The PDK used here is IHP SG13G2 with a modified .lib file: the timing, capacitance and power values were changed, while the .lef, .gds and wire RC files are unchanged. All results below are for the modified .lib, and differ from what the original PDK gives.

<file path="src/rtl/freq_display_driver.sv">
// freq_display_driver
// Takes the 12-bit frequency reading (0-4095 Hz) and converts it to four BCD
// digits with a sequential shift-add-3 (double-dabble) FSM. The digits are
// time-multiplexed onto a 4-digit common-anode 7-segment display, where the
// segments and anodes are active-low. Leading zeros can be blanked, and the
// display only ever shows the result of the last completed conversion.

module freq_display_driver #(
  parameter int REFRESH_DIV = 100000,
  parameter bit BLANK_LZ    = 1'b1
) (
  input  logic        CLK,
  input  logic        RST,
  input  logic [11:0] FREQ,
  output logic [15:0] BCD,
  output logic        BUSY,
  output logic [3:0]  AN,
  output logic [6:0]  SEG,
  output logic        DP
);

  typedef enum logic [1:0] {
    IDLE,
    SHIFT,
    LOAD
  } state_t;

  localparam int CNT_W = (REFRESH_DIV > 1) ? $clog2(REFRESH_DIV) : 1;
  localparam logic [CNT_W-1:0] CNT_LAST = CNT_W'(REFRESH_DIV - 1);

  state_t      state;
  logic [27:0] shift_reg;
  logic [27:0] adjusted;
  logic [11:0] last_conv;
  logic [3:0]  bit_cnt;

  logic [CNT_W-1:0] refresh_cnt;
  logic [1:0]       digit_idx;
  logic [3:0]       digit_nib;
  logic [6:0]       seg_dec;
  logic             blank_slot;

  // Add 3 to every BCD nibble that is 5 or more, ahead of the next left shift
  always_comb begin
    adjusted = shift_reg;
    for (int n = 0; n < 4; n++) begin
      if (shift_reg[12 + 4*n +: 4] >= 4'd5) begin
        adjusted[12 + 4*n +: 4] = shift_reg[12 + 4*n +: 4] + 4'd3;
      end
    end
  end

  // Conversion FSM: start when FREQ differs from the last value converted,
  // do 12 shift iterations, then publish the whole BCD result in one step
  always_ff @(posedge CLK) begin
    if (RST) begin
      state     <= IDLE;
      shift_reg <= '0;
      last_conv <= '0;
      bit_cnt   <= '0;
      BCD       <= '0;
      BUSY      <= 1'b0;
    end else begin
      case (state)
        IDLE: begin
          if (FREQ != last_conv) begin
            shift_reg <= {16'b0, FREQ};
            last_conv <= FREQ;
            bit_cnt   <= '0;
            BUSY      <= 1'b1;
            state     <= SHIFT;
          end
        end
        SHIFT: begin
          shift_reg <= adjusted << 1;
          bit_cnt   <= bit_cnt + 4'd1;
          if (bit_cnt == 4'd11) begin
            state <= LOAD;
          end
        end
        LOAD: begin
          BCD   <= shift_reg[27:12];
          BUSY  <= 1'b0;
          state <= IDLE;
        end
        default: begin
          state <= IDLE;
        end
      endcase
    end
  end

  // Refresh timer: after REFRESH_DIV cycles, advance to the next digit slot
  always_ff @(posedge CLK) begin
    if (RST) begin
      refresh_cnt <= '0;
      digit_idx   <= 2'd0;
    end else if (refresh_cnt == CNT_LAST) begin
      refresh_cnt <= '0;
      digit_idx   <= digit_idx + 2'd1;
    end else begin
      refresh_cnt <= refresh_cnt + 1'b1;
    end
  end

  // Select the current digit and decide whether it is a leading zero to blank
  always_comb begin
    digit_nib  = BCD[3:0];
    blank_slot = 1'b0;
    case (digit_idx)
      2'd0: begin
        digit_nib  = BCD[3:0];
        blank_slot = 1'b0;
      end
      2'd1: begin
        digit_nib  = BCD[7:4];
        blank_slot = BLANK_LZ && (BCD[15:4] == 12'd0);
      end
      2'd2: begin
        digit_nib  = BCD[11:8];
        blank_slot = BLANK_LZ && (BCD[15:8] == 8'd0);
      end
      2'd3: begin
        digit_nib  = BCD[15:12];
        blank_slot = BLANK_LZ && (BCD[15:12] == 4'd0);
      end
      default: begin
        digit_nib  = BCD[3:0];
        blank_slot = 1'b0;
      end
    endcase
  end

  // Seven-segment decode {g,f,e,d,c,b,a}, active-low; non-decimal codes go dark
  always_comb begin
    seg_dec = 7'h7F;
    case (digit_nib)
      4'd0:    seg_dec = 7'h40;
      4'd1:    seg_dec = 7'h79;
      4'd2:    seg_dec = 7'h24;
      4'd3:    seg_dec = 7'h30;
      4'd4:    seg_dec = 7'h19;
      4'd5:    seg_dec = 7'h12;
      4'd6:    seg_dec = 7'h02;
      4'd7:    seg_dec = 7'h78;
      4'd8:    seg_dec = 7'h00;
      4'd9:    seg_dec = 7'h10;
      default: seg_dec = 7'h7F;
    endcase
  end

  // Register anode and segment drive so the display lines stay glitch-free
  always_ff @(posedge CLK) begin
    if (RST) begin
      AN  <= 4'hF;
      SEG <= 7'h7F;
    end else if (blank_slot) begin
      AN  <= 4'hF;
      SEG <= 7'h7F;
    end else begin
      AN  <= ~(4'b0001 << digit_idx);
      SEG <= seg_dec;
    end
  end

  assign DP = 1'b1;

endmodule

</file>
<file path="config.mk">
export PLATFORM = ihp-sg13g2
export DESIGN_NAME = freq_display_driver
export DESIGN_NICKNAME = d
export VERILOG_FILES = /design/src/rtl/freq_display_driver.sv
export SDC_FILE = /design/constraint.sdc
export NUM_CORES = 1
export LEC_CHECK = 0
export ABC_AREA = 1
export ABC_CLOCK_PERIOD_IN_PS = 1100
export BUFFER_PORTS_ARGS = -buffer_cell sg13g2_buf_4
export CAP_MARGIN = 10
export CORE_ASPECT_RATIO = 1.25
export CORE_MARGIN = 17
export CORE_UTILIZATION = 55
export CTS_BUF_LIST = sg13g2_buf_4
export CTS_CLUSTER_DIAMETER = 80
export CTS_CLUSTER_SIZE = 6
export DETAILED_ROUTE_END_ITERATION = 6
export LIB_FILES = /design/modified/sg13g2_stdcell_typ_1p20V_25C.lib
export PLACE_DENSITY = 0.74
export SYNTH_ARGS = -nofsm -noshare
export SYNTH_HDL_FRONTEND = slang
export SYNTH_SLANG_ARGS = --single-unit
</file>
<file path="constraint.sdc">
create_clock -name CLK -period 1.1 [get_ports CLK]
set_input_delay 0.055 -clock CLK [delete_from_list [all_inputs] [get_ports CLK]]
set_output_delay 0.055 -clock CLK [all_outputs]
set_load 0.05 [all_outputs]
</file>
<file path="ihp-sg13g2_excerpts/config.mk">
# From ihp-sg13g2/config.mk (excerpt)
# A value set with ?= is a default, which the design's own settings replace.
export DONT_USE_CELLS += \
sg13g2_lgcp_1 \
sg13g2_sighold \
sg13g2_slgcp_1 \
sg13g2_dfrbp_2
export IO_PLACER_V ?= Metal2
export IO_PLACER_H ?= Metal3
export MIN_ROUTING_LAYER    ?= Metal2
export MAX_ROUTING_LAYER    ?= Metal5
</file>
<file path="ihp-sg13g2_excerpts/tech.lef">
# From ihp-sg13g2/lef/sg13g2_tech.lef (excerpt)
LAYER Metal1
  TYPE ROUTING ;
  DIRECTION HORIZONTAL ;
  PITCH 0.42 ;
  WIDTH 0.16 ;
END Metal1
LAYER Metal2
  TYPE ROUTING ;
  DIRECTION VERTICAL ;
  PITCH 0.48 ;
  WIDTH 0.20 ;
END Metal2
LAYER Metal3
  TYPE ROUTING ;
  DIRECTION HORIZONTAL ;
  PITCH 0.42 ;
  WIDTH 0.20 ;
END Metal3
LAYER Metal4
  TYPE ROUTING ;
  DIRECTION VERTICAL ;
  PITCH 0.48 ;
  WIDTH 0.20 ;
END Metal4
LAYER Metal5
  TYPE ROUTING ;
  DIRECTION HORIZONTAL ;
  PITCH 0.42 ;
  WIDTH 0.20 ;
END Metal5
# From ihp-sg13g2/lef/sg13g2_stdcell.lef (excerpt)
SITE CoreSite
  CLASS CORE ;
  SIZE 0.48 BY 3.78 ;
END CoreSite
</file>
<file path="ihp-sg13g2_excerpts/setRC.tcl">
# From ihp-sg13g2/setRC.tcl (excerpt)
# Resistance in kohm and capacitance in pF, per um of wire. Final timing uses extracted values instead.
set_layer_rc -layer Metal2 -resistance 2.53519E-03 -capacitance 1.69121E-04
set_layer_rc -layer Metal3 -resistance 1.54329E-03 -capacitance 1.82832E-04
set_layer_rc -layer Metal4 -resistance 6.31424E-04 -capacitance 1.66454E-04
set_layer_rc -layer Metal5 -resistance 6.84051E-04 -capacitance 8.57431E-05
set_wire_rc -signal -resistance 2.07259E-03 -capacitance 1.73072E-04
set_wire_rc -clock -resistance 2.48603E-03 -capacitance 1.44812E-04
</file>
<file path="ihp-sg13g2_excerpts/modified/cells.lib">
/* modified .lib: these are not the original PDK's values */
/* An excerpt, not the whole library; the values are the modified ones that the flow read. It holds,
   for a selection of cell families, the type with the most instances after synthesis (run 1). Some
   cells of the worst setup path after synthesis (run 1) are included. Delay tables are given for
   some arcs of that path, cut to the rows and columns near its slews and loads. The other tables
   are samples, cut to their first index points. Other cells, attributes and tables are omitted. */
/* /design/modified/sg13g2_stdcell_typ_1p20V_25C.lib (modified) */
library (sg13g2_stdcell_typ_1p20V_25C) {
  delay_model : table_lookup;
  capacitive_load_unit (1,pf);
  leakage_power_unit : "1pW";
  time_unit : "1ns";
  voltage_unit : "1V";
  nom_voltage : 1.2;
  power_lut_template (POWER_7x7ds1) {
    variable_1 : input_transition_time;
    variable_2 : total_output_net_capacitance;
  }
  lu_table_template (TIMING_DELAY_7x7ds1) {
    variable_1 : input_net_transition;
    variable_2 : total_output_net_capacitance;
  }
  power_lut_template (passive_POWER_7x1ds1) {
    variable_1 : input_transition_time;
  }
  cell (sg13g2_a21oi_1) {
    area : 9.072;
    cell_leakage_power : 122.49;
    pin (Y) {
      direction : "output";
      function : "!((A1*A2)+B1)";
    }
    pin (A1) {
      direction : "input";
      capacitance : 0.00253169;
      rise_capacitance : 0.00250817;
      fall_capacitance : 0.00255521;
    }
    pin (A2) {
      direction : "input";
      capacitance : 0.00256157;
      rise_capacitance : 0.00260049;
      fall_capacitance : 0.00252265;
    }
    pin (B1) {
      direction : "input";
      capacitance : 0.00241776;
      rise_capacitance : 0.00247699;
      fall_capacitance : 0.00235854;
    }
  }
  cell (sg13g2_a21oi_2) {
    area : 14.5152;
    pin (Y) {
      direction : "output";
      function : "!((A1*A2)+B1)";
      timing () {
        related_pin : "A1";
        timing_sense : negative_unate;
        timing_type : combinational;
        cell_fall (TIMING_DELAY_7x7ds1) {
          index_1 ("0.0186, 0.0966, 0.174");
          index_2 ("0.001, 0.0468");
          values ( \
            "0.0212958, 0.0788411", \
            "0.0375971, 0.103639", \
            "0.0475925, 0.125369" \
          );
        }
      }
    }
    pin (A1) {
      direction : "input";
      capacitance : 0.00488295;
      rise_capacitance : 0.00483681;
      fall_capacitance : 0.00492909;
    }
    pin (A2) {
      direction : "input";
      capacitance : 0.00510744;
      rise_capacitance : 0.00518394;
      fall_capacitance : 0.00503093;
    }
    pin (B1) {
      direction : "input";
      capacitance : 0.00473769;
      rise_capacitance : 0.00485659;
      fall_capacitance : 0.00461879;
    }
  }
  cell (sg13g2_and3_1) {
    area : 12.7008;
    cell_leakage_power : 143.729;
    pin (X) {
      direction : "output";
      function : "(A*B*C)";
      timing () {
        related_pin : "A";
        timing_sense : positive_unate;
        timing_type : combinational;
        cell_rise (TIMING_DELAY_7x7ds1) {
          index_1 ("0.0186, 0.0966, 0.174");
          index_2 ("0.001, 0.0234, 0.039");
          values ( \
            "0.0988904, 0.182059, 0.230418", \
            "0.13387, 0.2176, 0.266276", \
            "0.159334, 0.244752, 0.293453" \
          );
        }
      }
    }
    pin (A) {
      direction : "input";
      capacitance : 0.00281465;
      rise_capacitance : 0.00280675;
      fall_capacitance : 0.00282254;
    }
    pin (B) {
      direction : "input";
      capacitance : 0.002791;
      rise_capacitance : 0.00283775;
      fall_capacitance : 0.00274424;
    }
    pin (C) {
      direction : "input";
      capacitance : 0.00279995;
      rise_capacitance : 0.00286004;
      fall_capacitance : 0.00273987;
    }
  }
  cell (sg13g2_buf_1) {
    area : 7.2576;
    cell_leakage_power : 108.111;
    pin (X) {
      direction : "output";
      function : "A";
      timing () {
        related_pin : "A";
        timing_sense : positive_unate;
        timing_type : combinational;
        cell_rise (TIMING_DELAY_7x7ds1) {
          index_1 ("0.0186, 0.0966, 0.174");
          index_2 ("0.001, 0.0234");
          values ( \
            "0.0362817, 0.08418", \
            "0.0605712, 0.108936", \
            "0.0757652, 0.124669" \
          );
        }
      }
    }
    pin (A) {
      direction : "input";
      capacitance : 0.00192388;
      rise_capacitance : 0.00194882;
      fall_capacitance : 0.00189894;
    }
  }
  cell (sg13g2_dfrbpq_1) {
    area : 48.9888;
    cell_leakage_power : 561.568;
    pin (Q) {
      direction : "output";
      function : "IQ";
      timing () {
        related_pin : "CLK";
        timing_sense : non_unate;
        timing_type : rising_edge;
        cell_rise (TIMING_DELAY_7x7ds1) {
          index_1 ("0.0186, 0.0966");
          index_2 ("0.001, 0.0234, 0.039");
          values ( \
            "0.128176, 0.181676, 0.217195", \
            "0.158984, 0.212956, 0.24857" \
          );
        }
      }
    }
    pin (CLK) {
      direction : "input";
      capacitance : 0.00249271;
      rise_capacitance : 0.00267242;
      fall_capacitance : 0.00228306;
      internal_power () {
        rise_power (passive_POWER_7x1ds1) {
          index_1 ("0.0186, 0.0966, 0.174");
          values ( \
            "0.00729089, 0.00703593, 0.00705335" \
          );
        }
      }
    }
    pin (D) {
      direction : "input";
      capacitance : 0.00127766;
      rise_capacitance : 0.00126858;
      fall_capacitance : 0.00128675;
    }
    pin (RESET_B) {
      direction : "input";
      capacitance : 0.00457799;
      rise_capacitance : 0.00458693;
      fall_capacitance : 0.00457054;
    }
    ff (IQ,IQN) {
      clear : "RESET_B'";
      clocked_on : "CLK";
      next_state : "D";
    }
  }
  cell (sg13g2_inv_1) {
    area : 5.4432;
    cell_leakage_power : 69.9336;
    pin (Y) {
      direction : "output";
      function : "!(A)";
      timing () {
        related_pin : "A";
        timing_sense : negative_unate;
        timing_type : combinational;
        cell_rise (TIMING_DELAY_7x7ds1) {
          index_1 ("0.0186, 0.0966");
          index_2 ("0.001, 0.0234, 0.039");
          values ( \
            "0.0162461, 0.0670686, 0.101228", \
            "0.0314684, 0.100629, 0.13615" \
          );
        }
      }
      internal_power () {
        related_pin : "A";
        rise_power (POWER_7x7ds1) {
          index_1 ("0.0186, 0.0966");
          index_2 ("0.001, 0.0234");
          values ( \
            "0.00135135, 0.00173775", \
            "0.00135095, 0.00152266" \
          );
        }
      }
    }
    pin (A) {
      direction : "input";
      capacitance : 0.0028101;
      rise_capacitance : 0.00286082;
      fall_capacitance : 0.0027594;
    }
  }
  cell (sg13g2_nand2_1) {
    area : 7.2576;
    cell_leakage_power : 64.9965;
    pin (Y) {
      direction : "output";
      function : "!(A*B)";
    }
    pin (A) {
      direction : "input";
      capacitance : 0.00279935;
      rise_capacitance : 0.00283981;
      fall_capacitance : 0.00275889;
    }
    pin (B) {
      direction : "input";
      capacitance : 0.00288878;
      rise_capacitance : 0.00300315;
      fall_capacitance : 0.00277439;
    }
  }
  cell (sg13g2_nand2_2) {
    area : 10.8864;
    pin (Y) {
      direction : "output";
      function : "!(A*B)";
      timing () {
        related_pin : "A";
        timing_sense : negative_unate;
        timing_type : combinational;
        cell_fall (TIMING_DELAY_7x7ds1) {
          index_1 ("0.0186, 0.0966");
          index_2 ("0.001, 0.0468");
          values ( \
            "0.02304, 0.106644", \
            "0.0403913, 0.141005" \
          );
        }
      }
    }
    pin (A) {
      direction : "input";
      capacitance : 0.00542387;
      rise_capacitance : 0.00551369;
      fall_capacitance : 0.00533406;
    }
    pin (B) {
      direction : "input";
      capacitance : 0.00554174;
      rise_capacitance : 0.00577374;
      fall_capacitance : 0.00530973;
    }
  }
  cell (sg13g2_nand3_1) {
    area : 9.072;
    pin (Y) {
      direction : "output";
      function : "!(A*B*C)";
      timing () {
        related_pin : "A";
        timing_sense : negative_unate;
        timing_type : combinational;
        cell_fall (TIMING_DELAY_7x7ds1) {
          index_1 ("0.0186, 0.0966, 0.174");
          index_2 ("0.001, 0.0234");
          values ( \
            "0.0364616, 0.149602", \
            "0.0576191, 0.180177", \
            "0.0710756, 0.209433" \
          );
        }
      }
    }
    pin (A) {
      direction : "input";
      capacitance : 0.00279338;
      rise_capacitance : 0.00282827;
      fall_capacitance : 0.00275849;
    }
    pin (B) {
      direction : "input";
      capacitance : 0.00291921;
      rise_capacitance : 0.00302146;
      fall_capacitance : 0.00281695;
    }
    pin (C) {
      direction : "input";
      capacitance : 0.00288979;
      rise_capacitance : 0.00300724;
      fall_capacitance : 0.00277235;
    }
  }
  cell (sg13g2_nor2_1) {
    area : 7.2576;
    cell_leakage_power : 78.7773;
    pin (Y) {
      direction : "output";
      function : "!(A+B)";
      internal_power () {
        related_pin : "B";
        rise_power (POWER_7x7ds1) {
          index_1 ("0.0186, 0.0966, 0.174");
          index_2 ("0.001, 0.0234, 0.039");
          values ( \
            "0.00165321, 0.00196243, 0.00196429", \
            "0.00159147, 0.00177497, 0.00180125", \
            "0.00170552, 0.0017586, 0.00177269" \
          );
        }
      }
    }
    pin (A) {
      direction : "input";
      capacitance : 0.00246295;
      rise_capacitance : 0.00243987;
      fall_capacitance : 0.00248604;
    }
    pin (B) {
      direction : "input";
      capacitance : 0.00236444;
      rise_capacitance : 0.00242414;
      fall_capacitance : 0.00230473;
    }
  }
  cell (sg13g2_nor3_2) {
    area : 16.3296;
    pin (Y) {
      direction : "output";
      function : "!(A+B+C)";
      timing () {
        related_pin : "B";
        timing_sense : negative_unate;
        timing_type : combinational;
        cell_rise (TIMING_DELAY_7x7ds1) {
          index_1 ("0.0186, 0.0966, 0.174");
          index_2 ("0.001, 0.0468, 0.078");
          values ( \
            "0.0388185, 0.161637, 0.243987", \
            "0.0535462, 0.179093, 0.261768", \
            "0.062283, 0.194805, 0.277638" \
          );
        }
      }
    }
    pin (A) {
      direction : "input";
      capacitance : 0.00466535;
      rise_capacitance : 0.00461207;
      fall_capacitance : 0.00471863;
    }
    pin (B) {
      direction : "input";
      capacitance : 0.00465896;
      rise_capacitance : 0.00465762;
      fall_capacitance : 0.00466029;
    }
    pin (C) {
      direction : "input";
      capacitance : 0.0045132;
      rise_capacitance : 0.00465195;
      fall_capacitance : 0.00437444;
    }
  }
  cell (sg13g2_nor4_2) {
    area : 21.7728;
    pin (Y) {
      direction : "output";
      function : "!(A+B+C+D)";
      timing () {
        related_pin : "D";
        timing_sense : negative_unate;
        timing_type : combinational;
        cell_rise (TIMING_DELAY_7x7ds1) {
          index_1 ("0.0186, 0.0966, 0.174");
          index_2 ("0.001, 0.0468, 0.078");
          values ( \
            "0.0373595, 0.203948, 0.314775", \
            "0.0519223, 0.219319, 0.330574", \
            "0.062646, 0.235702, 0.346849" \
          );
        }
      }
    }
    pin (A) {
      direction : "input";
      capacitance : 0.00466469;
      rise_capacitance : 0.0046108;
      fall_capacitance : 0.00471857;
    }
    pin (B) {
      direction : "input";
      capacitance : 0.0046309;
      rise_capacitance : 0.00461685;
      fall_capacitance : 0.00464495;
    }
    pin (C) {
      direction : "input";
      capacitance : 0.00459437;
      rise_capacitance : 0.00461712;
      fall_capacitance : 0.00457162;
    }
    pin (D) {
      direction : "input";
      capacitance : 0.00448252;
      rise_capacitance : 0.00463213;
      fall_capacitance : 0.0043329;
    }
  }
  cell (sg13g2_o21ai_1) {
    area : 9.072;
    cell_leakage_power : 88.648;
    pin (Y) {
      direction : "output";
      function : "!((A1+A2)*B1)";
      timing () {
        related_pin : "A1";
        timing_sense : negative_unate;
        timing_type : combinational;
        cell_rise (TIMING_DELAY_7x7ds1) {
          index_1 ("0.0186, 0.0966");
          index_2 ("0.001, 0.0234, 0.039");
          values ( \
            "0.0447838, 0.14983, 0.221759", \
            "0.0638834, 0.171541, 0.24366" \
          );
        }
      }
    }
    pin (A1) {
      direction : "input";
      capacitance : 0.00333783;
      rise_capacitance : 0.00342954;
      fall_capacitance : 0.00324613;
    }
    pin (A2) {
      direction : "input";
      capacitance : 0.00330719;
      rise_capacitance : 0.00349226;
      fall_capacitance : 0.00312212;
    }
    pin (B1) {
      direction : "input";
      capacitance : 0.00317753;
      rise_capacitance : 0.00326662;
      fall_capacitance : 0.00308844;
    }
  }
  cell (sg13g2_tiehi) {
    area : 7.2576;
    cell_leakage_power : 64.4534;
    pin (L_HI) {
      direction : "output";
      function : "1";
    }
  }
  cell (sg13g2_xor2_1) {
    area : 14.5152;
    cell_leakage_power : 171.88;
    pin (X) {
      direction : "output";
      function : "(A^B)";
      timing () {
        related_pin : "A";
        timing_sense : non_unate;
        timing_type : combinational;
        cell_rise (TIMING_DELAY_7x7ds1) {
          index_1 ("0.0186, 0.0966, 0.174");
          index_2 ("0.001, 0.0234, 0.039");
          values ( \
            "0.0334739, 0.10868, 0.160189", \
            "0.0497836, 0.127547, 0.179223", \
            "0.0597645, 0.143429, 0.195538" \
          );
        }
      }
    }
    pin (A) {
      direction : "input";
      capacitance : 0.00666451;
      rise_capacitance : 0.00674383;
      fall_capacitance : 0.00658518;
    }
    pin (B) {
      direction : "input";
      capacitance : 0.00595731;
      rise_capacitance : 0.00605145;
      fall_capacitance : 0.00586316;
    }
  }
}
</file>
The following results are with the modified .lib, not the original.
Word-level counts from Yosys, hierarchy flattened
Memory sizes are Yosys's and may differ from the RTL's. A register that Yosys moved wholly into a read port is not among the register bits.
Cells that the tools add are included.
{ "op_classes": {"shift": 1, "order_cmp": 4, "n_reduce_logical": 13, "n_mux": 15, "eq_ne": 10, "div_mod_pow": 0, "n_addsub": 7, "n_mul": 0, "bitwise_logic": 1} }
{ "op_table": {"columns": ["op", "n"], "rows": [
  ["$pmux W28 S2", 1],
  ["$mux W28", 1],
  ["$add A17 B1 Y17 const B", 1],
  ["$eq A17 B17 Y1 const B", 1],
  ["$ge A4 B3 Y1 const B", 4],
  ["$mux W4", 4],
  ["$pmux W4 S4", 1],
  ["$add A4 B2 Y4 const B", 3],
  ["$logic_not A12 Y1", 1],
  ["$ne A12 B12 Y1", 1],
  ["$logic_not A8 Y1", 1],
  ["$pmux W4 S2", 1],
  ["$reduce_and A2 Y1", 4],
  ["$eq A2 B2 Y1 const B", 3],
  ["$add A4 B1 Y4 const B", 1],
  ["$eq A2 B1 Y1 const B", 2],
  ["$eq A4 B4 Y1 const B", 1],
  ["$logic_not A2 Y1", 2],
  ["$logic_not A4 Y1", 1],
  ["$mux W2", 2],
  ["$ne A2 B2 Y1 const B", 2],
  ["$not A4 Y4", 1],
  ["$pmux W1 S4", 1],
  ["$pmux W2 S2", 1],
  ["8 further kinds", 10]
]} }
{ "word_totals": {"mem_bits_ro": 112, "regBits": 86, "out_inout_bits": 29, "n_memories": 1, "in_bits": 14, "mem_bits_rw": 0, "wordCells": 61, "latch_bits": 0} }
{ "mem_list": {"columns": ["memory", "words", "width", "rd", "rd_clocked_by_memory_dff", "write_ports", "line", "rtl"], "rows": [
  ["(name not given)", 16, 7, 1, 1, 0, "137", "case (digit_nib)"]
]} }

Logic depth before layout (Yosys ltp)
Gate-level depths: netlist (run 1).
{ "logic_depth": {"word_depth": 3, "mapped_depth": 12, "mapped_depth_nobuf": 11} }

Worst setup path before layout (run 1)
Ideal clock, no wire load.
{ "synth_path": {"kind": "register to register", "from": "register refresh_cnt[0]", "to": "register refresh_cnt[16]", "required_time_ns": 1.003, "period_less_slack_ns": 0.788, "n_path_buf": 0, "path_stages_with_launch": 9, "t_arrival_ns": 0.691, "slack_ns": 0.312, "setup_ns": 0.097, "cell_sequence": "dfrbpq_1 > nand2_2 > nor4_2 > nand3_1 > nor4_2 > nand2_2 > nor4_2 > a21oi_2 > nor3_2"} }
{ "synth_via": {"elab_chain_cells": 2, "elab_cells_between_ends": 3, "cone_classes": "add/sub (1); eq/ne (1); reduce/logical (1)"} }
{ "synth_rtl": {"columns": ["element", "line", "rtl"], "rows": [
  ["start, declared", "37", "logic [CNT_W-1:0] refresh_cnt;"],
  ["start signal, assigned", "102", "refresh_cnt <= refresh_cnt + 1'b1;"],
  ["branches (longest 2 deep; another with $add A17 B1 Y17)", null, null]
]} }
Several ways; the timed one is not identified.
A chain may end at the register's enable or synchronous reset.

Final worst setup path (run 1)
{ "layout_path": {"from": "input port FREQ[0]", "to": "register shift_reg[2]"} }
{ "layout_via": {"elab_chain_cells": 3} }
{ "layout_rtl": {"columns": ["element", "line", "rtl"], "rows": [
  ["start, declared", "14", "input logic [11:0] FREQ,"],
  ["$ne A12 B12 Y1", "66", "if (FREQ != last_conv) begin"],
  ["$ne A2 B2 Y1 (no source line)", null, null],
  ["$reduce_and A2 Y1 (no source line)", null, null],
  ["end signal, assigned", "67", "shift_reg <= {16'b0, FREQ};"],
  ["end signal, assigned", "75", "shift_reg <= adjusted << 1;"],
  ["end, declared", "32", "logic [27:0] shift_reg;"]
]} }
Every way passes these cells.

Cells and area after synthesis (run 1), for the excerpt's cell types
{ "synth_cell_usage": {"columns": ["cell", "n", "area_um2"], "rows": [
  ["nor2_1", 156, 1132.2],
  ["dfrbpq_1", 93, 4556.0],
  ["inv_1", 73, 397.4],
  ["a21oi_1", 35, 317.5],
  ["buf_1", 26, 188.7],
  ["nand2_1", 21, 152.4],
  ["xor2_1", 12, 174.2],
  ["nand3_1", 6, 54.4],
  ["o21ai_1", 6, 54.4],
  ["nor4_2", 3, 65.3],
  ["nor3_2", 2, 32.7],
  ["nand2_2", 2, 21.8],
  ["a21oi_2", 1, 14.5],
  ["and3_1", 1, 12.7],
  ["tiehi", 1, 7.3],
  ["types not in the excerpt (12)", 128, 1290.8],
  ["all cells", 566, 8472.2]
]} }

Slew, load and delay along the worst setup path after synthesis (run 1)
Ideal clock, no wire load.
{ "synth_launch": {"kind": "register to register", "launch_clk_at_ns": 0.0000} }
{ "synth_path_arcs": {"columns": ["cell", "pins", "edge_in_out", "in_slew_ns", "fanout", "load_cap_pF", "arc_delay_ns"], "rows": [
  ["dfrbpq_1", "CLK to Q", "rise to rise", 0.0000, 3, 0.0104, 0.1432],
  ["nand2_2", "A to Y", "rise to fall", 0.0436, 3, 0.0094, 0.0449],
  ["nor4_2", "D to Y", "fall to rise", 0.0368, 4, 0.0105, 0.0754],
  ["nand3_1", "A to Y", "rise to fall", 0.0897, 3, 0.0094, 0.1014],
  ["nor4_2", "D to Y", "fall to rise", 0.0908, 3, 0.0103, 0.0850],
  ["nand2_2", "A to Y", "rise to fall", 0.0920, 4, 0.0138, 0.0671],
  ["nor4_2", "D to Y", "fall to rise", 0.0533, 3, 0.0132, 0.0883],
  ["a21oi_2", "A1 to Y", "rise to fall", 0.1037, 1, 0.0047, 0.0439],
  ["nor3_2", "B to Y", "fall to rise", 0.0285, 1, 0.0013, 0.0414]
]} }
{ "synth_capture": {"t_arrival_ns": 0.6906, "required_time_ns": 1.0030, "slack_ns": 0.3124} }

The following results are with the modified .lib, not the original.
==> results of run 1 <==
[layout make-up]
cell class              count  area share, %
multi-input cells         366           32.0
clock buffers              17           2.42
tie cells                  94           6.70
clock inverters             3          0.160
flip-flops and latches     93           44.7
inverters                  74           3.97
repair buffers             83           10.0
[power breakdown]
group	internal (W)	switching [W]
registers	0.00310	0.0000414
logic	0.000162	0.000257
clock network	0.000510	0.000653
[through the flow]
step / total power [W] / hold WS (ps) / instance area (um2) / utilization [%] / instances
floorplan: 0.00342 / 126 / 9150 / - / 659
global placement: 0.00354 / 170 / 9710 / 64.6 / 697
detailed placement: 0.00356 / 171 / 9710 / 64.6 / 697
CTS: 0.00477 / 210 / 10200 / 67.8 / 730
global route: 0.00496 / 214 / 10200 / 67.8 / 730
finish: 0.00472 / 208 / 10200 / 67.8 / 730
[cells by family after synthesis]
group	Yosys count	synth area share [%]
and+or+nand+nor	272	26.3
buffers and inverters	106	7.65
DFF	93	53.8
AOI/OAI and AO/OA	75	8.92
xor gates and xnor gates	19	3.26
other	1	0.0857
[layout by cell type, fill, tap and decap left out, drive strengths merged, types with 4 or more instances in the layout]
cell | Yosys | final
nor3 | 50 | 50
a22oi | 28 | 28
nand3 | 6 | 6
buf | 32 | 87
tiehi | 1 | 94
a21o | 4 | 4
nand2 | 23 | 23
inv | 74 | 77
nor4 | 11 | 11
nor2b | 20 | 20
dfrbpq | 93 | 93
xor2 | 12 | 12
a21oi | 36 | 36
nor2 | 156 | 156
xnor2 | 7 | 7
o21ai | 6 | 6
dlygate4sd3 | 0 | 13
[routing by layer]
layer   GRT usage [%]  wire (um)  share of wire (%)
Metal2           22.7       7660                 57
Metal3           11.0       5200                 38
Metal4          0.385        612                4.5
Metal5              0         34               0.25
[worst max-delay path, stage by stage]
cell and delay, ps:
dlygate4sd3_1 270, buf_4 60, xor2_1 50, nor4_1 100
nand4_1 100, nor2b_1 60, nor2_1 20, nor2_1 120
buf_2 110, buf_1 90, nor2_1 30, a21oi_1 40
nor2_1 20
[final timing paths]
path	startpoint	endpoint	slack, ps
max	FREQ[0]	shift_reg[2]	110
min	refresh_cnt[0]	refresh_cnt[0]	210
max reg2reg	last_conv[0]	shift_reg[2]	130
min reg2reg	refresh_cnt[0]	refresh_cnt[0]	210
[repair_timing]
action | CTS | global route
setup endpoints to repair | 0 | 0
hold buffers | 13 | 0
endpoints found under the hold margin | 15 | 0
==> reports/metrics.cfg, run 1 <==
[run_status]
outcome=finished, violations left
violations=fanout limit

[timing]
hold_viol_final=0
relSlewSlack_pct=92.9
fin_skew_ps=6.07
final_max_slew_viol_count=0
setup_viol=0
fmax_mhz=1010
finalCritPeriodShare_pct=89.8
setup_tns_ps=0
rsz0062_at_grt=false
period_minus_slack_ps=988
setup_ws_ps=112
drv_fanout=1
tightest_slew_ps=179

[min_path]
holdCritPathClass=reg -> reg
min_path_cells=1

[global_routing]
grt_pass1_wl_um=23300
grt_overflow=0
grt_max_degree=17
antenna_found_initial=0
grt_usage_pct=8.05
grt_pass1_vias=4026

[synth]
synth_commonest_cells=156 x nor2_1, 93 x dfrbpq_1, 73 x inv_1
synth_area_leaders=dfrbpq_1 54%, nor2_1 13%, nor3_1 5.1%
avgSynthCellArea_um2=15.0
yosysTopAreaCellShare_pct=53.8
synth_cells=566
netlist_area_mm2=0.00847
synth_ff_type=dfrbpq_1
yosysSeqAreaShare_pct=53.8
ys_warn_count=1
ys_types=27
yosysTopAreaCell=dfrbpq_1
post-synth-top-count-cell=nor2_1
ys_seq_elements=93

[cts]
ctsLongestPathBuffers=2
cts.sinks=93
cts_tree=done
postCtsSetupBuffers=0
numCtsBuffers=17
cts.htree.levels=4
clk_pin_slew_ps=30
cts_resized=0
clk_latency_ps=200
ctsRootBufferMaster=buf_4

[floorplanning]
ios=43
die_w_um=145
core-area_mm2=0.0150
std_cell_rows=36
nWellTaps=0
start_util_pct=56.4
die_area_mm2=0.0251
die_h_um=173

[critical_path]
start_kind=input pin
r2r_cells=11
worstPathArrival_ps=1100
critPathKind=in -> reg
end_kind=flip-flop
required_ps=1210
cp_max_fo=8

[final_layout]
syn_to_final_growth_pct=20.2
seq_area_mm2=0.00456
fill_cells=768
layout-drive-gt1-share_pct=9.32
final_nets=743
largest_register_ffs=28
antennaDiodeCount=0
multi_input_area_mm2=0.00326

[job]
max-cap-violations=0

[drt]
via_count=3890
drt-initial-drc-count=180
wl_um=13500
dr.pass1.iters=4
ant_nets=0
vias_per_cell=5.33
post_drt_wl_per_cell_um=18.5
drc_errors=0

[power]
p_leak_nw=372
p_per_area_mw_per_mm2=464
ir_drop_v=0.00460

[placed_design]
io_buffers=41
dpl_worst_slack_ps=165
place_hpwl_um=10500
gp_congestion=0.498

Power figures use the tool's default switching activity.
==> run 2, diff against run 1 <==
Settings changed: CORE_MARGIN 17 to not set, GPL_ROUTABILITY_DRIVEN set to 1.
The following results are with the modified .lib, not the original.
==> run 2 against run 1 <==
The flow still finishes with violations (fanout limit). Sequential share of layout area grew 0.072 points. First-iteration DRC count up 46%. Combinational power hardly changed. Non-clock buffer count decreased by 1. Count of clock-buffer cells in the layout is the same. Critical path depth stayed put. Power shrank 0.43%. Critical path type unchanged.
==> reports/metrics.cfg, run 2 (synthesized netlist as in run 1, its figures left out) <==
[power]
ir_drop_v=0.00523  ; +14%
p_per_area_mw_per_mm2=462  ; -0.27%
p_leak_nw=375  ; +0.83%

[placed_design]
gp_congestion=0.486  ; -2.4%
place_hpwl_um=10600  ; +1.5%
io_buffers=41  ; unchanged
placed_area_mm2=0.00971  ; unchanged

[min_path]
hold_path.startpoint=FREQ[0]
holdCritPathClass=in -> reg

[final_layout]
layout_commonest_cell=nor2_1
layout-drive-gt1-share_pct=9.33  ; +0.013 points
fill_cells=771  ; +0.39%
final_util_pct=67.7  ; -0.11 points
stdcell_area_mm2=0.0102  ; -0.16%
largest_register_ffs=28  ; unchanged
final_cell_mix=156 x nor2_1, 94 x tiehi, 93 x dfrbpq_1
antennaDiodeCount=0  ; unchanged
syn_to_final_growth_pct=20.0
final_nets=742  ; -0.13%

[cts]
postCtsSetupBuffers=0  ; unchanged
clk_latency_ps=200  ; about the same
cts_resized=0  ; unchanged
ctsLongestPathBuffers=2  ; unchanged
cts_tree=done
cts.sinks=93  ; unchanged
clk_pin_slew_ps=30  ; about the same
ctsRootBufferMaster=buf_4
cts.htree.levels=4  ; unchanged
cts-hold-fix-buffers=12  ; -1
numCtsBuffers=17  ; unchanged

[drt]
route.metal4.wl_um=687  ; +12%
dr.pass1.iters=5  ; +1
via_count=3891  ; +0.026%
dr_wl_metal3_um=5120  ; -1.5%
drc_errors=0  ; unchanged
wl_um=13500  ; -0.34%
post_drt_wl_per_cell_um=18.5  ; -0.20%
drt-initial-drc-count=262  ; +46%
ant_nets=0  ; unchanged
vias_per_cell=5.34  ; +0.16%
metal2Wirelength_um=7650  ; -0.13%

[timing]
setup_tns_ps=0  ; unchanged
drv_fanout=1  ; unchanged
rsz0062_at_grt=false
setup_viol=0  ; unchanged
fmax_mhz=980  ; -3.1%
finalCritPeriodShare_pct=92.7  ; +2.9 points
fin_skew_ps=3.53  ; -2.53 ps
relSlewSlack_pct=93.4  ; +0.49 points
period_minus_slack_ps=1020  ; +32.0 ps
tightest_slew_ps=167  ; -12.3 ps
final_max_slew_viol_count=0  ; unchanged
hold_viol_final=0  ; unchanged

[floorplanning]
nWellTaps=0  ; unchanged
die_h_um=174  ; +0.58%
die_w_um=146  ; +0.69%
die_area_mm2=0.0254  ; +1.3%
start_util_pct=56.4  ; unchanged
core-area_mm2=0.0150  ; unchanged
ios=43  ; unchanged
std_cell_rows=36  ; unchanged

[critical_path]
end_kind=flip-flop
start_kind=input pin
worstPathArrival_ps=1130  ; +30 ps
critPathKind=in -> reg
required_ps=1210  ; about the same
startpoint=FREQ[11]
r2r_start=last_conv[0]
cp_max_fo=8  ; unchanged

[global_routing]
grt_pass1_wl_um=23000  ; -1.2%
grt_pass1_vias=3912  ; -2.8%
grt_usage_pct=7.80  ; -0.25 points
grt_max_degree=17  ; unchanged
grt_overflow=0  ; unchanged
antenna_found_initial=0  ; unchanged

[run_status]
outcome=finished, violations left
violations=fanout limit

[job]
max-cap-violations=0  ; unchanged

[run 2: per-stage QoR]
stage | power [W] | worst slack (ps) | std cells | hold WS (ps)
final | 0.00470 | 79.9 | 729 | 21.7
after global routing | 0.00494 | 25.1 | 729 | 5.62
after CTS | 0.00475 | 122 | 729 | 6.15
after detailed placement | 0.00356 | 132 | 697 | 177
after global placement | 0.00355 | 220 | 697 | 176
after floorplan | 0.00342 | 312 | 659 | 126
[run 2: routing by layer]
metal,global-route usage (%),share of wire (%)
Metal2,22.0,57
Metal3,10.5,38
Metal4,0.162,5.1
Metal5,0,0
[run 2: where the power goes]
| group | switching (W) | total [W] | internal (W) |
|---|---|---|---|
| logic | 0.000254 | 0.000416 | 0.000161 |
| clock network | 0.000637 | 0.00115 | 0.000510 |
| registers | 0.0000408 | 0.00314 | 0.00310 |
[run 2: worst max-delay path, stage by stage]
cell and delay [ps]:
dlygate4sd3_1 270, buf_4 60, xor2_1 50, nor4_1 100
nand4_1 110, nor2b_1 60, nor2_1 20, nor2_1 130
buf_1 120, buf_1 80, nor2_1 20, a21oi_1 40
nor2_1 20
[run 2: final timing paths]
path	slack, ps	depth (start not counted)	end
setup / recovery	80	13	shift_reg[3]
hold / removal	20	4	last_conv[0]
setup reg to reg	110	11	shift_reg[3]
hold reg to reg	210	1	refresh_cnt[0]
[run 2: cell type report]
cell class | instances | area (um2) | area share, %
clock buffers | 17 | 247 | 2.43
inverters | 74 | 405 | 3.98
flip-flops and latches | 93 | 4560 | 44.8
multi-input cells | 366 | 3260 | 32.1
tie cells | 94 | 682 | 6.71
clock inverters | 3 | 16.3 | 0.161
repair buffers | 82 | 1000 | 9.86
==> run 3, diff against run 2 <==
Settings changed: RECOVER_POWER set to 50.
The following results are with the modified .lib, not the original.
==> run 3 against run 2 <==
The run still ends with fanout limit unresolved. Clock power barely moved. Global-route usage did not move. Combinational power fell by 3%. Largest power group unchanged.
==> reports/metrics.cfg, run 3 (synthesized netlist as in run 1, its figures left out) <==
[global_routing]
grt_max_degree=17  ; unchanged
antenna_found_initial=0  ; unchanged
grt_pass1_wl_um=23000  ; unchanged
grt_usage_pct=7.80  ; unchanged
grt_pass1_vias=3912  ; unchanged
grt_overflow=0  ; unchanged

[drt]
drt-initial-drc-count=280  ; +6.9%
drc_errors=0  ; unchanged
dr.pass1.iters=5  ; unchanged
route.metal4.wl_um=622  ; -9.5%
vias_per_cell=5.38  ; +0.85%
post_drt_wl_per_cell_um=18.5  ; +0.36%
dr_wl_metal3_um=5130  ; +0.25%
via_count=3924  ; +0.85%
ant_nets=0  ; unchanged
wl_um=13500  ; +0.36%
metal2Wirelength_um=7740  ; +1.2%

[critical_path]
cp_slowest_stage_delay_ps=270  ; about the same
required_ps=1210  ; about the same
cpLargestDelayFamily=buffers and inverters
r2r_slack_ps=110  ; about the same
end_kind=flip-flop
cp_num_buf_inv=4  ; unchanged
cp_num_cells=13  ; unchanged
start_kind=input pin
r2r-end=shift_reg[3]
path_common_cell=nor2_1
r2r_cells=11  ; unchanged
critPathKind=in -> reg
crit_chain=dlygate4sd3_1, buf_4, xor2_1, nor4_1, nand4_1, nor2b_1, nor2_1, nor2_1, buf_1, buf_1, nor2_1, a21oi_1, nor2_1
r2r_start=last_conv[0]
cp_max_fo=8  ; unchanged
cpMaxStageDelayCell=dlygate4sd3_1
worstPathArrival_ps=1120  ; about the same

[final_layout]
final_nets=742  ; unchanged
largest_register_ffs=28  ; unchanged
antennaDiodeCount=0  ; unchanged
layout-drive-gt1-share_pct=5.08  ; -4.3 points
fin_cells=729  ; unchanged
layout_commonest_cell=nor2_1
final_cell_mix=156 x nor2_1, 94 x tiehi, 93 x dfrbpq_1
syn_to_final_growth_pct=17.5

[floorplanning]
std_cell_rows=36  ; unchanged
die_w_um=146  ; unchanged
die_h_um=174  ; unchanged
ios=43  ; unchanged
core-area_mm2=0.0150  ; unchanged
start_util_pct=56.4  ; unchanged
die_area_mm2=0.0254  ; unchanged
nWellTaps=0  ; unchanged

[cts]
cts_resized=0  ; unchanged
cts.sinks=93  ; unchanged
cts_tree=done
cts-hold-fix-buffers=12  ; unchanged
clk_pin_slew_ps=30  ; about the same
numCtsBuffers=17  ; unchanged
cts.htree.levels=4  ; unchanged
ctsRootBufferMaster=buf_4
clk_latency_ps=200  ; about the same
ctsLongestPathBuffers=2  ; unchanged
postCtsSetupBuffers=0  ; unchanged

[min_path]
min_path_cells=4  ; unchanged
holdCritPathClass=in -> reg
min_to=last_conv[0]
hold_path.startpoint=FREQ[0]

[run_status]
violations=fanout limit
outcome=finished, violations left

[timing]
period_minus_slack_ps=1010  ; -6.47 ps
final_max_slew_viol_count=0  ; unchanged
fmax_mhz=987  ; +0.64%
tightest_slew_ps=174  ; +7.72 ps
drv_fanout=1  ; unchanged
fin_skew_ps=3.28  ; -0.256 ps
setup_tns_ps=0  ; unchanged
hold_slack_ps=19.8  ; -1.87 ps
hold_viol_final=0  ; unchanged
rsz0062_at_grt=false
relSlewSlack_pct=93.0  ; -0.31 points
setup_viol=0  ; unchanged
finalCritPeriodShare_pct=92.1  ; -0.59 points

[power]
p_int_w=0.00376  ; -0.35%
seq_power_share_pct=66.9  ; about the same
p_switching_w=0.000936  ; +0.39%
power.share.combinational_pct=8.6  ; -0.2 points
p_sw_share_pct=19.9  ; +0.12 points
ir_drop_v=0.00522  ; -0.30%
p_clk_share_pct=24.5  ; about the same
p_per_area_mw_per_mm2=471  ; +2.0%
p_leak_nw=381  ; +1.7%

[placed_design]
io_buffers=41  ; unchanged
place_hpwl_um=10600  ; unchanged
place_inst=697  ; unchanged
gp_congestion=0.486  ; unchanged

[job]
max-cap-violations=0  ; unchanged

run 3: cell types whose count changed in the layout (fill, tap and decap cells not counted):
cell and change:
nand2_1 +1, buf_1 +30, buf_4 -29, nand2_2 -1
buf_2 -1
run 3: power by group through the flow:
stage / logic, W / registers [W] / clock network (W)
2_1_floorplan: 0.000238 / 0.00319 / 0
3_3_place_gp: 0.000382 / 0.00316 / 0
3_5_place_dp: 0.000388 / 0.00317 / 0
4_1_cts: 0.000413 / 0.00314 / 0.00120
5_1_grt: 0.000468 / 0.00314 / 0.00132
6_report: 0.000403 / 0.00314 / 0.00115
run 3: layout make-up:
cell class / instances / area (um2)
inverter: 74 / 405
fill: 796 / 5070
clock inverter: 3 / 16.3
sequential: 93 / 4560
timing repair buffer: 82 / 791
tie: 94 / 682
multi-input combinational: 366 / 3260
clock buffer: 17 / 247
run 3: per-layer routing:
metal	part of all wire (%)	global-route usage, %
Metal2	57	22.0
Metal3	38	10.5
Metal4	4.6	0.162
Metal5	0.074	0
run 3: worst max path at each step:
stage,endpoint,from,slack [ps]
2_1_floorplan,refresh_cnt[16],refresh_cnt[0],310
3_3_place_gp,shift_reg[3],last_conv[0],220
3_5_place_dp,shift_reg[3],last_conv[0],130
4_1_cts,shift_reg[3],FREQ[11],120
5_1_grt,shift_reg[3],last_conv[11],30
6_report,shift_reg[3],FREQ[11],90
run 3: stage by stage:
step                      setup slack [ps]  power (W)  util [%]  cell area, um2
after global routing                  25.0    0.00493      66.3            9960
after CTS                              122    0.00475      67.7           10200
after global placement                 220    0.00355      64.6            9710
final                                 86.4    0.00469      66.3            9960
after floorplan                        312    0.00342         -            9150
after detailed placement               132    0.00356      64.6            9710
run 3: tightest hold or removal path, delay by kind of cell:
| family | cells | cell delay [ps] |
|---|---|---|
| buf+inv | 1 | 50 |
| simple gates | 2 | 70 |
| compound gates | 1 | 20 |
